===== src/rtl/switch_bounce_gen.sv =====
// switch_bounce_gen
// Emulates a mechanical switch with contact bounce. When the commanded level
// i_level differs from the current output, the output toggles, then bounces
// 2*BOUNCES more times with pseudo-random gaps taken from a 16-bit Galois LFSR,
// so it always comes to rest at the commanded level. It then stays stable for
// HOLD cycles, after which a one-cycle o_done pulse is issued. Commanded level
// changes are ignored while a sequence is running.
//
// Parameters:
//   BOUNCES  - extra toggle pairs before the output settles (0..255)
//   GLITCH_W - width of the random gap field; gaps are 1..2^GLITCH_W cycles
//   HOLD     - stable cycles after the last gap before o_done (>= 1)
//   SEED     - LFSR seed; 0 is replaced by 16'hACE1 because 0 locks the LFSR
//
// Ports:
//   clk      - clock, all state updates on the rising edge
//   rst      - asynchronous active-high reset
//   i_level  - clean commanded switch level
//   o_bounce - bouncing switch output
//   o_busy   - high while bouncing or settling
//   o_done   - one-cycle pulse once the output has been stable for HOLD cycles

module switch_bounce_gen #(
  parameter int unsigned BOUNCES  = 2,
  parameter int unsigned GLITCH_W = 3,
  parameter int unsigned HOLD     = 8,
  parameter logic [15:0] SEED     = 16'hACE1
) (
  input  logic clk,
  input  logic rst,
  input  logic i_level,
  output logic o_bounce,
  output logic o_busy,
  output logic o_done
);

  localparam logic [15:0]       SEED_EFF   = (SEED == 16'h0000) ? 16'hACE1 : SEED;
  localparam logic [15:0]       TAPS       = 16'hB400;
  localparam logic [8:0]        TRANS_INIT = 9'(2 * BOUNCES);
  localparam logic [31:0]       HOLD_INIT  = 32'(HOLD);
  localparam logic [GLITCH_W:0] GAP_ONE    = (GLITCH_W + 1)'(1);

  typedef enum logic [1:0] {
    IDLE   = 2'b00,
    BOUNCE = 2'b01,
    SETTLE = 2'b10
  } state_t;

  state_t            state_q, state_d;
  logic              bounce_q, bounce_d;
  logic              busy_q, busy_d;
  logic              done_q, done_d;
  logic [8:0]        trans_q, trans_d;
  logic [GLITCH_W:0] gap_q, gap_d;
  logic [31:0]       hold_q, hold_d;
  logic [15:0]       lfsr_q, lfsr_d;

  logic [15:0]       lfsr_next;
  logic [GLITCH_W:0] gap_load;

  // Right-shifting Galois LFSR: the bit shifted out decides whether the taps
  // are folded back in. A non-zero state can never step to zero.
  assign lfsr_next = {1'b0, lfsr_q[15:1]} ^ (lfsr_q[0] ? TAPS : 16'h0000);

  // Gap length is taken from the LFSR state before it advances, offset by one
  // so that a zero field still gives a one-cycle gap.
  assign gap_load = {1'b0, lfsr_q[GLITCH_W-1:0]} + GAP_ONE;

  always_ff @(posedge clk or posedge rst) begin
    if (rst) begin
      state_q  <= IDLE;
      bounce_q <= 1'b0;
      busy_q   <= 1'b0;
      done_q   <= 1'b0;
      trans_q  <= '0;
      gap_q    <= '0;
      hold_q   <= '0;
      lfsr_q   <= SEED_EFF;
    end else begin
      state_q  <= state_d;
      bounce_q <= bounce_d;
      busy_q   <= busy_d;
      done_q   <= done_d;
      trans_q  <= trans_d;
      gap_q    <= gap_d;
      hold_q   <= hold_d;
      lfsr_q   <= lfsr_d;
    end
  end

  always_comb begin
    state_d  = state_q;
    bounce_d = bounce_q;
    busy_d   = busy_q;
    done_d   = 1'b0;
    trans_d  = trans_q;
    gap_d    = gap_q;
    hold_d   = hold_q;
    lfsr_d   = lfsr_q;

    case (state_q)
      IDLE: begin
        if (i_level != bounce_q) begin
          bounce_d = ~bounce_q;
          busy_d   = 1'b1;
          trans_d  = TRANS_INIT;
          gap_d    = gap_load;
          lfsr_d   = lfsr_next;
          state_d  = BOUNCE;
        end
      end

      BOUNCE: begin
        // A gap of zero cannot be loaded; treating it like one keeps the
        // machine from getting stuck if it ever appears.
        if (gap_q > GAP_ONE) begin
          gap_d = gap_q - GAP_ONE;
        end else if (trans_q != 9'd0) begin
          bounce_d = ~bounce_q;
          trans_d  = trans_q - 9'd1;
          gap_d    = gap_load;
          lfsr_d   = lfsr_next;
        end else begin
          hold_d  = HOLD_INIT;
          state_d = SETTLE;
        end
      end

      SETTLE: begin
        if (hold_q > 32'd1) begin
          hold_d = hold_q - 32'd1;
        end else begin
          hold_d  = '0;
          done_d  = 1'b1;
          busy_d  = 1'b0;
          state_d = IDLE;
        end
      end

      default: begin
        // Unused encoding: recover to IDLE, keep the output level.
        busy_d  = 1'b0;
        state_d = IDLE;
      end
    endcase
  end

  assign o_bounce = bounce_q;
  assign o_busy   = busy_q;
  assign o_done   = done_q;

endmodule


===== config.mk =====
export PLATFORM = asap7
export DESIGN_NAME = switch_bounce_gen
export DESIGN_NICKNAME = d
export VERILOG_FILES = /design/src/rtl/switch_bounce_gen.sv
export SDC_FILE = /design/constraint.sdc
export NUM_CORES = 1
export LEC_CHECK = 0
export ABC_AREA = 1
export BUFFER_PORTS_ARGS = -buffer_cell BUFx2_ASAP7_75t_R
export CAP_MARGIN = 30
export CORE_MARGIN = 0.5
export CORE_UTILIZATION = 55
export CORNER = TC
export DETAILED_ROUTE_END_ITERATION = 12
export MAX_ROUTING_LAYER = M5
export PLACE_DENSITY = 0.78
export SYNTH_ARGS = -nofsm -noshare
export SYNTH_HDL_FRONTEND = slang
export SYNTH_SLANG_ARGS = --single-unit

===== constraint.sdc =====
# times in ps, capacitances in fF
create_clock -name clk -period 1032 [get_ports clk]
set_clock_uncertainty 10 [all_clocks]
set_input_delay 206.4 -clock clk [delete_from_list [all_inputs] [get_ports clk]]
set_output_delay 206.4 -clock clk [all_outputs]
set_load 1 [all_outputs]

After elaboration in Yosys (flattened, before gate mapping)
Index checks and enable logic that the tools add are counted.
Operators by class
  reductions and logical operators: 9
  multiplexer cells: 31
  equality and inequality tests: 9
  add/sub/neg operators: 4
  bitwise gates (word level): 3
  magnitude comparators: 2
Operators by type and width (number)
  $mux 32: 3
  $mux 16: 4
  $pmux 32 s2: 1
  $gt 32x1->1 const B: 1
  $pmux 16 s2: 1
  $sub 32x1->32 const B: 1
  $mux 9: 3
  $pmux 9 s2: 1
  $xor 15x16->16: 1
  $mux 4: 3
  $ne 2x2->1 const B: 5
  $reduce_and 3->1: 3
  $reduce_bool 9->1: 1
  $sub 9x1->9 const B: 1
  $mux 2: 4
  $pmux 4 s2: 1
  $reduce_and 4->1: 2
  $mux 1: 7
  $pmux 2 s3: 1
  $add 3x1->4 const B: 1
  $gt 4x1->1 const B: 1
  $reduce_bool 2->1: 2
  $sub 4x1->4 const B: 1
  $ne 3x3->1 const B: 1
  7 further kinds: 8
Storage, ports and cells
  output and inout port bits: 3
  logic and storage cells: 66
  register bits: 66
  input bits: 3

Longest topological paths before layout
Gate-level depths: netlist of the first run.
  depth after elaboration: 5
  gate-level depth with buffers: 10
  mapped depth without buffers: 9

Worst setup path before layout of the first run
Ideal clock, no wire load.
  path type: input -> register
  from: input port i_level
  to: register trans_q[2]
  arrival: 371.9 ps
  buffers on the path: 1
  path slack: 621.4 ps
  cell stages on the path: 8
  setup time: 28.6 ps
  path through: XOR2x2 > AO21x1 > NOR2x2 > INVx3 > NOR2x2 > BUFx12f > OAI21x1 > OAI21x1
Between the ends
  word-level cells in the longest chain between the ends: 3
Ends and longest elaborated chain
  start, declared: RTL line 31  | input logic i_level,
  $ne 1x1->1: RTL line 103  | if (i_level != bounce_q) begin
  $ne 2x2->1 (no source line)
  $reduce_and 4->1 (no source line)
  end signal, assigned: RTL line 84  | trans_q <= trans_d;
  end, declared: RTL line 53  | logic [8:0] trans_q, trans_d;
No other way between the ends.
A chain may end at the register's enable or synchronous reset.

Final worst setup path of the first run
  from: input port i_level
  to: register lfsr_q[9]
Between the ends
  word-level cells in the longest chain between the ends: 3
Ends and longest elaborated chain
  $ne 1x1->1: RTL line 103
  $ne 2x2->1 (no source line)
  $reduce_and 4->1 (no source line)
  end signal, assigned: RTL line 87  | lfsr_q <= lfsr_d;
  end, declared: RTL line 56  | logic [15:0] lfsr_q, lfsr_d;
No other way between the ends.

==> results of run 1 <==
## per-stage QoR
step	setup slack [ps]	util, %
2_1_floorplan	551	-
3_3_place_gp	521	60.3
3_5_place_dp	514	60.3
4_1_cts	580	61.6
5_1_grt	568	62.0
6_report	576	62.0
## layout make-up
type	instances	area [µm²]	share of cell area, %
multi-input cells	318	34.6	49.4
flip-flops and latches	66	25.0	35.7
tie cells	66	2.89	4.11
inverters	59	2.77	3.95
well taps	78	2.27	3.24
repair buffers	9	1.06	1.52
clock buffers	10	0.991	1.41
clock inverters	6	0.510	0.727
## power groups by stage
stage          Clock, mW  Combinational [mW]  Sequential (mW)
2_1_floorplan          0             0.00319           0.0500
3_3_place_gp           0             0.00380           0.0499
3_5_place_dp           0             0.00382           0.0499
4_1_cts           0.0502             0.00381           0.0483
5_1_grt           0.0527             0.00479           0.0483
6_report          0.0496             0.00441           0.0483
## registers in the layout, indices dropped and copies added, names as in the netlist
name	count
o_busy	1
o_done	1
lfsr_q	16
state_q	2
gap_q	4
hold_q	32
o_bounce	1
trans_q	9
## routing by layer
layer / global-route usage [%] / part of all wire, %
M7: - / 0
M6: - / 0
M5: 2.94 / 1.9
M4: 1.54 / 4.6
M3: 17.7 / 51
M2: 23.2 / 43
## how the worst max path moves through the flow
stage / end / slack, ps / cells after the start
detailed placement: lfsr_q[9] / 514 / 8
global placement: lfsr_q[9] / 521 / 8
floorplan: lfsr_q[0] / 551 / 1
global route: lfsr_q[1] / 568 / 8
finish: lfsr_q[9] / 576 / 8
CTS: lfsr_q[9] / 580 / 8
## cell families after synthesis
family,synth area share (%)
and+or+nand+nor,33.1
AOI/OAI and AO/OA,16.3
buffers and inverters,7.16
DFF,38.9
xor gates and xnor gates,4.49
other,0.0680
## synthesized netlist by cell type (4+ instances only)
library cell,n,area share [%]
NAND2x1,77,10
DFFASRHQNx1,66,39
OAI21x1,62,11
INVx1,52,3.5
NOR2x1,45,6.1
NAND2x2,28,6.3
AND2x2,25,3.4
XOR2x2,15,3.7
AOI21x1,13,2.4
OR3x1,11,1.5
AO21x1,7,0.95
NOR2x2,7,1.6
BUFx6f,5,1.1
AND3x1,4,0.54
NAND3x1,4,1.0
OA21x2,4,0.63
OAI22x1,4,0.91
==> results.md, run 1 <==
- Psw: 33.7 µW
- Routed M4 length: 43 µm
- Syn Area/Cell: 0.141 µm²
- Final Hold Fails: 0
- Fin crit share: 44.1%
- Setup bufs post-CTS: 0
- Share of layout cells above drive strength 1: 22.1%
- Clock Latency Late Sink: 63 ps
- Detailed placer's ending HPWL: 689 µm
- #FFs+latches synth: 66
- Hold_sp: lfsr_q[7]
- Cell Area, Synth: 64.3 µm²
- H-tree levels: 3
- Arrival time worst endpoint: 486 ps
- Clk buf depth: 2
- Pint: 68.5 µW
- Hold Buf Count CTS: 0
- Worst reg2reg path endpoint: lfsr_q[9]
- Main synth FF type: DFFASRHQNx1
- P&R area growth vs syn: 9.09%
- R2r startpoint: trans_q[1]
- Cells along the critical path: BUFx2 -> XOR2x2 -> AO21x1 -> NOR2x2 -> INVx3 -> NOR2x2 -> NOR2x1 -> AOI21x1
- Setup TNS Final: 0 ps
- Total I/O pin count: 6
- Antenna Nets Post-Route: 0
- Clk sink count: 66
- Leakage power: 61.5 nW
- CP dominant cell by count: NOR2x2
- WL per Instance: 1.54 µm
- Synthesis Warnings: 1
- Worst Hold End: lfsr_q[7]
- Grt ovf: 0
- R2R depth: 7
- Die H: 11.8 µm
- Seq pwr share: 47.2%
- R2R Setup Slk: 634 ps
- Total Power: 102 µW
- Worst-path fanout max: 34
- Peak VDD IR: 620 µV
- Design area: 70.2 µm²
- Largest stage delay on the critical path: 96 ps
- Post-synthesis sequential area ratio: 38.9%
- Hold WC Path Type: flop to flop
- Crit start category: primary input
- Slew headroom: 34.3%
- Vias in the first global route: 3709
- MaxCap Viol Count: 0
- Cells after Synth: 456
- Slew @ Worst Pin: 210 ps
- Nets: 532
- Hold path depth: 1
- Setup Crit Path Kind: primary input to flop
- IO Port Bufs: 5
- M3 wire len: 478 µm
- Initial Util: 56.8%
- Tmin final: 456 ps
- Largest net degree at the start of global routing: 67
- Fmax: 2.20 GHz
- Num CTS Buffers: 9
- # setup viols final: 0
- Die area: 140 µm²
- Core footprint: 113 µm²
- Sw frac: 33.0%
- Site row count: 39
- Clock root buffer: BUFx4
- CTS tree: done
- Clock power share: 48.5%
- GRT Total Usage: 12.0%
- CP Capture Type: flop
- CP Buf/Inv Count: 2
- First-pass DRT Iterations: 3
- Comb power frac: 4.3%
- Global-route wire length before repair: 1.65 mm
- Routed via count: 3794
- Crit path from: i_level
- Worst Path Required: 1063 ps
- Worst path slowest cell: NOR2x2
- # diodes: 0
- Share of flip-flops with an asynchronous set or reset: 100%
- Leading cell type in the layout, fill and taps excluded: NAND2x1
- Count of pins over their slew limit: 0
- Pwr dens: 1460 nW/µm²
- Clock slew at reported path FFs: 23 ps
- DP Cell Count: 595
- Non-filler cells, final: 612
- # fillers: 591
- DR iter-0 viols: 112
- WL M2: 401 µm
- Outcome: finished, final reports clean
- Post-cts sizing count: 0
- GP Congestion: 0.539
- CP top delay family: simple AND/OR/NAND/NOR gates
- Most frequent cells in the layout: NAND2x1 (77), DFFASRHQNx1 (66), TIEHIx1 (66)
- Area after DPL: 68.2 µm²
- Via/cell ratio: 6.20
- Die W: 11.8 µm
- RSZ-0062 raised after global routing: no
- Hold WS: 45.4 ps
- Library cells used by synthesis: 31
- Routed Wire Length: 940 µm
- DRC Markers: 0
Power figures use the tool's default switching activity.
==> run 2: changes to the inputs <==
Settings changed: ABC_AREA 1 to 0, PLACE_DENSITY 0.78 to 0.81.
Clock period 1032 ps to 416 ps, I/O delays scaled along.
==> run 2 against run 1 <==
  * Worst hold slack got worse by 8.9 ps
  * Global-route usage rose by 0.24 points
  * Count of clock-buffer cells in the layout up 4
  * Setup slack got worse by 520 ps
  * Utilization up 0.92 points
  * Non-clock buffer count up 6
  * Critical path depth down 2
  * Total power rose to 9.3 times the previous value
  * Via count shrank 3.0%
  * Final area is 14% lower
  * Synthesized area down 15%
  * Register-to-register slack got worse by 570 ps
  * Critical path type is now flop to flop
  * Highest routed layer unchanged
==> results.md, run 2 <==
- Slew @ Worst Pin: 150 ps (-60.1 ps)
- Final Hold Fails: 0 (unchanged)
- Worst Path Required: 449 ps (-613 ps)
- Routed via count: 3679 (-3.0%)
- Tmin final: 357 ps
- GP Congestion: 0.567 (+5.2%)
- M3 wire len: 425 µm (-11%)
- Die H: 10.9 µm (-7.3%)
- #FFs+latches synth: 66 (unchanged)
- Pwr dens: 15700 nW/µm² (+980%)
- Largest register FFs: 32 (unchanged)
- Crit path from: trans_q[0]
- Max layer used: M5
- First-pass DRT Iterations: 4 (+1)
- Clock slew at reported path FFs: 33 ps (+10 ps)
- DR iter-0 viols: 88 (-21%)
- Worst-path fanout max: 18 (-47%)
- Most frequent cells in the layout: DFFASRHQNx1 (66), TIEHIx1 (66), AO21x1 (40)
- Setup Crit Path Kind: flop to flop
- Complex-gate fraction of the synthesized area: 23.8% (+7.5 points)
- Post-synthesis adder-cell area fraction: 0% (unchanged)
- Setup bufs post-CTS: 0 (unchanged)
- Area occupied by multi-input gates: 25.9 µm² (-25%)
- Main combinational cell family by area after synthesis: compound AO/OA/AOI/OAI gates
- Largest Register: hold_q
- Antenna Nets Post-Route: 0 (unchanged)
- R2r startpoint: trans_q[0]
- P&R area growth vs syn: 11.1%
- Share of flip-flops with an asynchronous set or reset: 100% (unchanged)
- WL per Instance: 1.69 µm (+10%)
- RSZ-0062 raised after global routing: no
- Arrival time worst endpoint: 390 ps (-96 ps)
- Top cells by count, synth: DFFASRHQNx1 (66), AO21x1 (40), INVx1 (35), AND3x1 (32)
- R2R Setup Slk: 59 ps (-574 ps)
- Largest net degree at the start of global routing: 32 (-52%)
- Syn Area/Cell: 0.148 µm² (+5.1%)
- DRC Markers: 0 (unchanged)
- Library cells used by synthesis: 33 (+6.5%)
- Initial Util: 56.6% (-0.19 points)
- CTS tree: done
- Clock root buffer: BUFx2
- Site row count: 36 (-7.7%)
- Peak VDD IR: 4760 µV (+670%)
- CP Capture Type: flop
- Seq. cell area: 25.0 µm² (unchanged)
- Top cell type's share of synthesized area: 46.0% (+7.1 points)
- Count of pins over their slew limit: 0 (unchanged)
- Slew headroom: 53.1% (+19 points)
- Setup TNS Final: 0 ps (unchanged)
- Crit start category: flop
- Post-synthesis sequential area ratio: 46.0% (+7.1 points)
- MaxCap Viol Count: 0 (unchanged)
- IO Port Bufs: 5 (unchanged)
- Share of layout cells above drive strength 1: 21.8% (-0.25 points)
- Global-route wire length before repair: 1.49 mm (-9.5%)
- Detailed placer's ending HPWL: 610 µm (-12%)
- Cell Area, Synth: 54.4 µm² (-15%)
- Post-cts sizing count: 0 (unchanged)
- # diodes: 0 (unchanged)
- # fillers: 463 (-22%)
- Num CTS Buffers: 9 (unchanged)
- H-tree levels: 3 (unchanged)
- Hold WS: 36.5 ps (-8.91 ps)
- Worst reg2reg path endpoint: lfsr_q[1]
- Die area: 120 µm² (-14%)
- Cells after Synth: 367 (-20%)
- Most frequent cell after synthesis: DFFASRHQNx1
- Leakage power: 45.0 nW (-27%)
- Total I/O pin count: 6 (unchanged)
- Critical Path Sink: lfsr_q[1]
- Routed Wire Length: 874 µm (-7.0%)
- Largest cells by area after synthesis: DFFASRHQNx1 (46%), AO21x1 (6.4%), OAI21x1 (5.4%)
- Via/cell ratio: 7.13 (+15%)
- WL M2: 353 µm (-12%)
- Clock Latency Late Sink: 65 ps (+2 ps)
- Die W: 10.9 µm (-7.3%)
- # setup viols final: 0 (unchanged)
- Fmax: 2.80 GHz
- Largest regs: hold_q (32), lfsr_q (16), trans_q (9)
- Hold WC Path Type: primary input to async pin
- Fin crit share: 85.7%
- Outcome: finished, final reports clean
- Nets: 442 (-17%)
- Clk buf depth: 2 (unchanged)
- XOR/XNOR share of the synthesized area: 2.95% (-1.5 points)
- Clk sink count: 66 (unchanged)
- Synthesis Warnings: 1 (unchanged)
- Vias in the first global route: 3241 (-13%)
- R2R depth: 6 (-1)
- Hold Buf Count CTS: 0 (unchanged)
- Post-synthesis simple-gate area fraction: 20.8% (-12 points)
- GRT Total Usage: 12.2% (+0.24 points)
- Synth area leader: DFFASRHQNx1
- Grt ovf: 0 (unchanged)
- Routed M4 length: 82 µm (+91%)
- Core footprint: 96.1 µm² (-15%)
- Main synth FF type: DFFASRHQNx1
run 2: power breakdown:
part           switching (mW)  internal, mW
registers              0.0582         0.218
logic                   0.285         0.261
clock network          0.0689        0.0589
total                   0.412         0.538
run 2: metrics by stage:
step / setup WS, ps / area, µm² / std cells / util, % / total power [mW]
floorplan: 58.0 / 57.3 / 432 / - / 0.785
global placement: 67.9 / 58.7 / 499 / 61.1 / 0.814
detailed placement: 59.7 / 58.8 / 500 / 61.2 / 0.822
CTS: 60.1 / 60.4 / 516 / 62.9 / 0.947
global route: 50.0 / 60.4 / 516 / 62.9 / 0.983
finish: 59.4 / 60.4 / 516 / 62.9 / 0.950
run 2: cell type report:
type	count	share of cell area (%)
inverter	36	2.65
timing repair buffer	15	2.24
sequential	66	41.4
tap	72	3.47
multi-input combinational	245	42.8
clock buffer	14	2.34
clock inverter	2	0.314
tie	66	4.78
run 2: worst min path at each step:
| stage | startpoint | end | slack [ps] | cells past startpoint |
|---|---|---|---|---|
| after global placement | hold_q[31] | hold_q[31] | 45 | 1 |
| after CTS | rst | lfsr_q[9] | 37 | 2 |
| after floorplan | hold_q[31] | hold_q[31] | 43 | 1 |
| after global routing | rst | lfsr_q[9] | 37 | 2 |
| final | rst | hold_q[30] | 36 | 2 |
| after detailed placement | hold_q[31] | hold_q[31] | 47 | 1 |
run 2: layer usage:
metal / vias up / global-route usage, %
M1: 1372 / -
M2: 2075 / 24.8
M3: 217 / 17.5
M4: 15 / 1.67
M5: 0 / 2.59
M6: 0 / -
M7: - / -
run 2: worst max-delay path, stage by stage, from the launching register on:
cell and delay, ps:
DFFASRHQNx1 82, AND4x2 50, AND4x2 60, AOI221x1 45
BUFx3 46, AND2x2 30, AOI21x1 12
run 2: cell families after synthesis:
group                  after synthesis
AO/OA/AOI/OAI                      120
XOR/XNOR                            10
buffers and inverters               55
flip-flops                          66
other                                1
AND/OR/NAND/NOR                    115
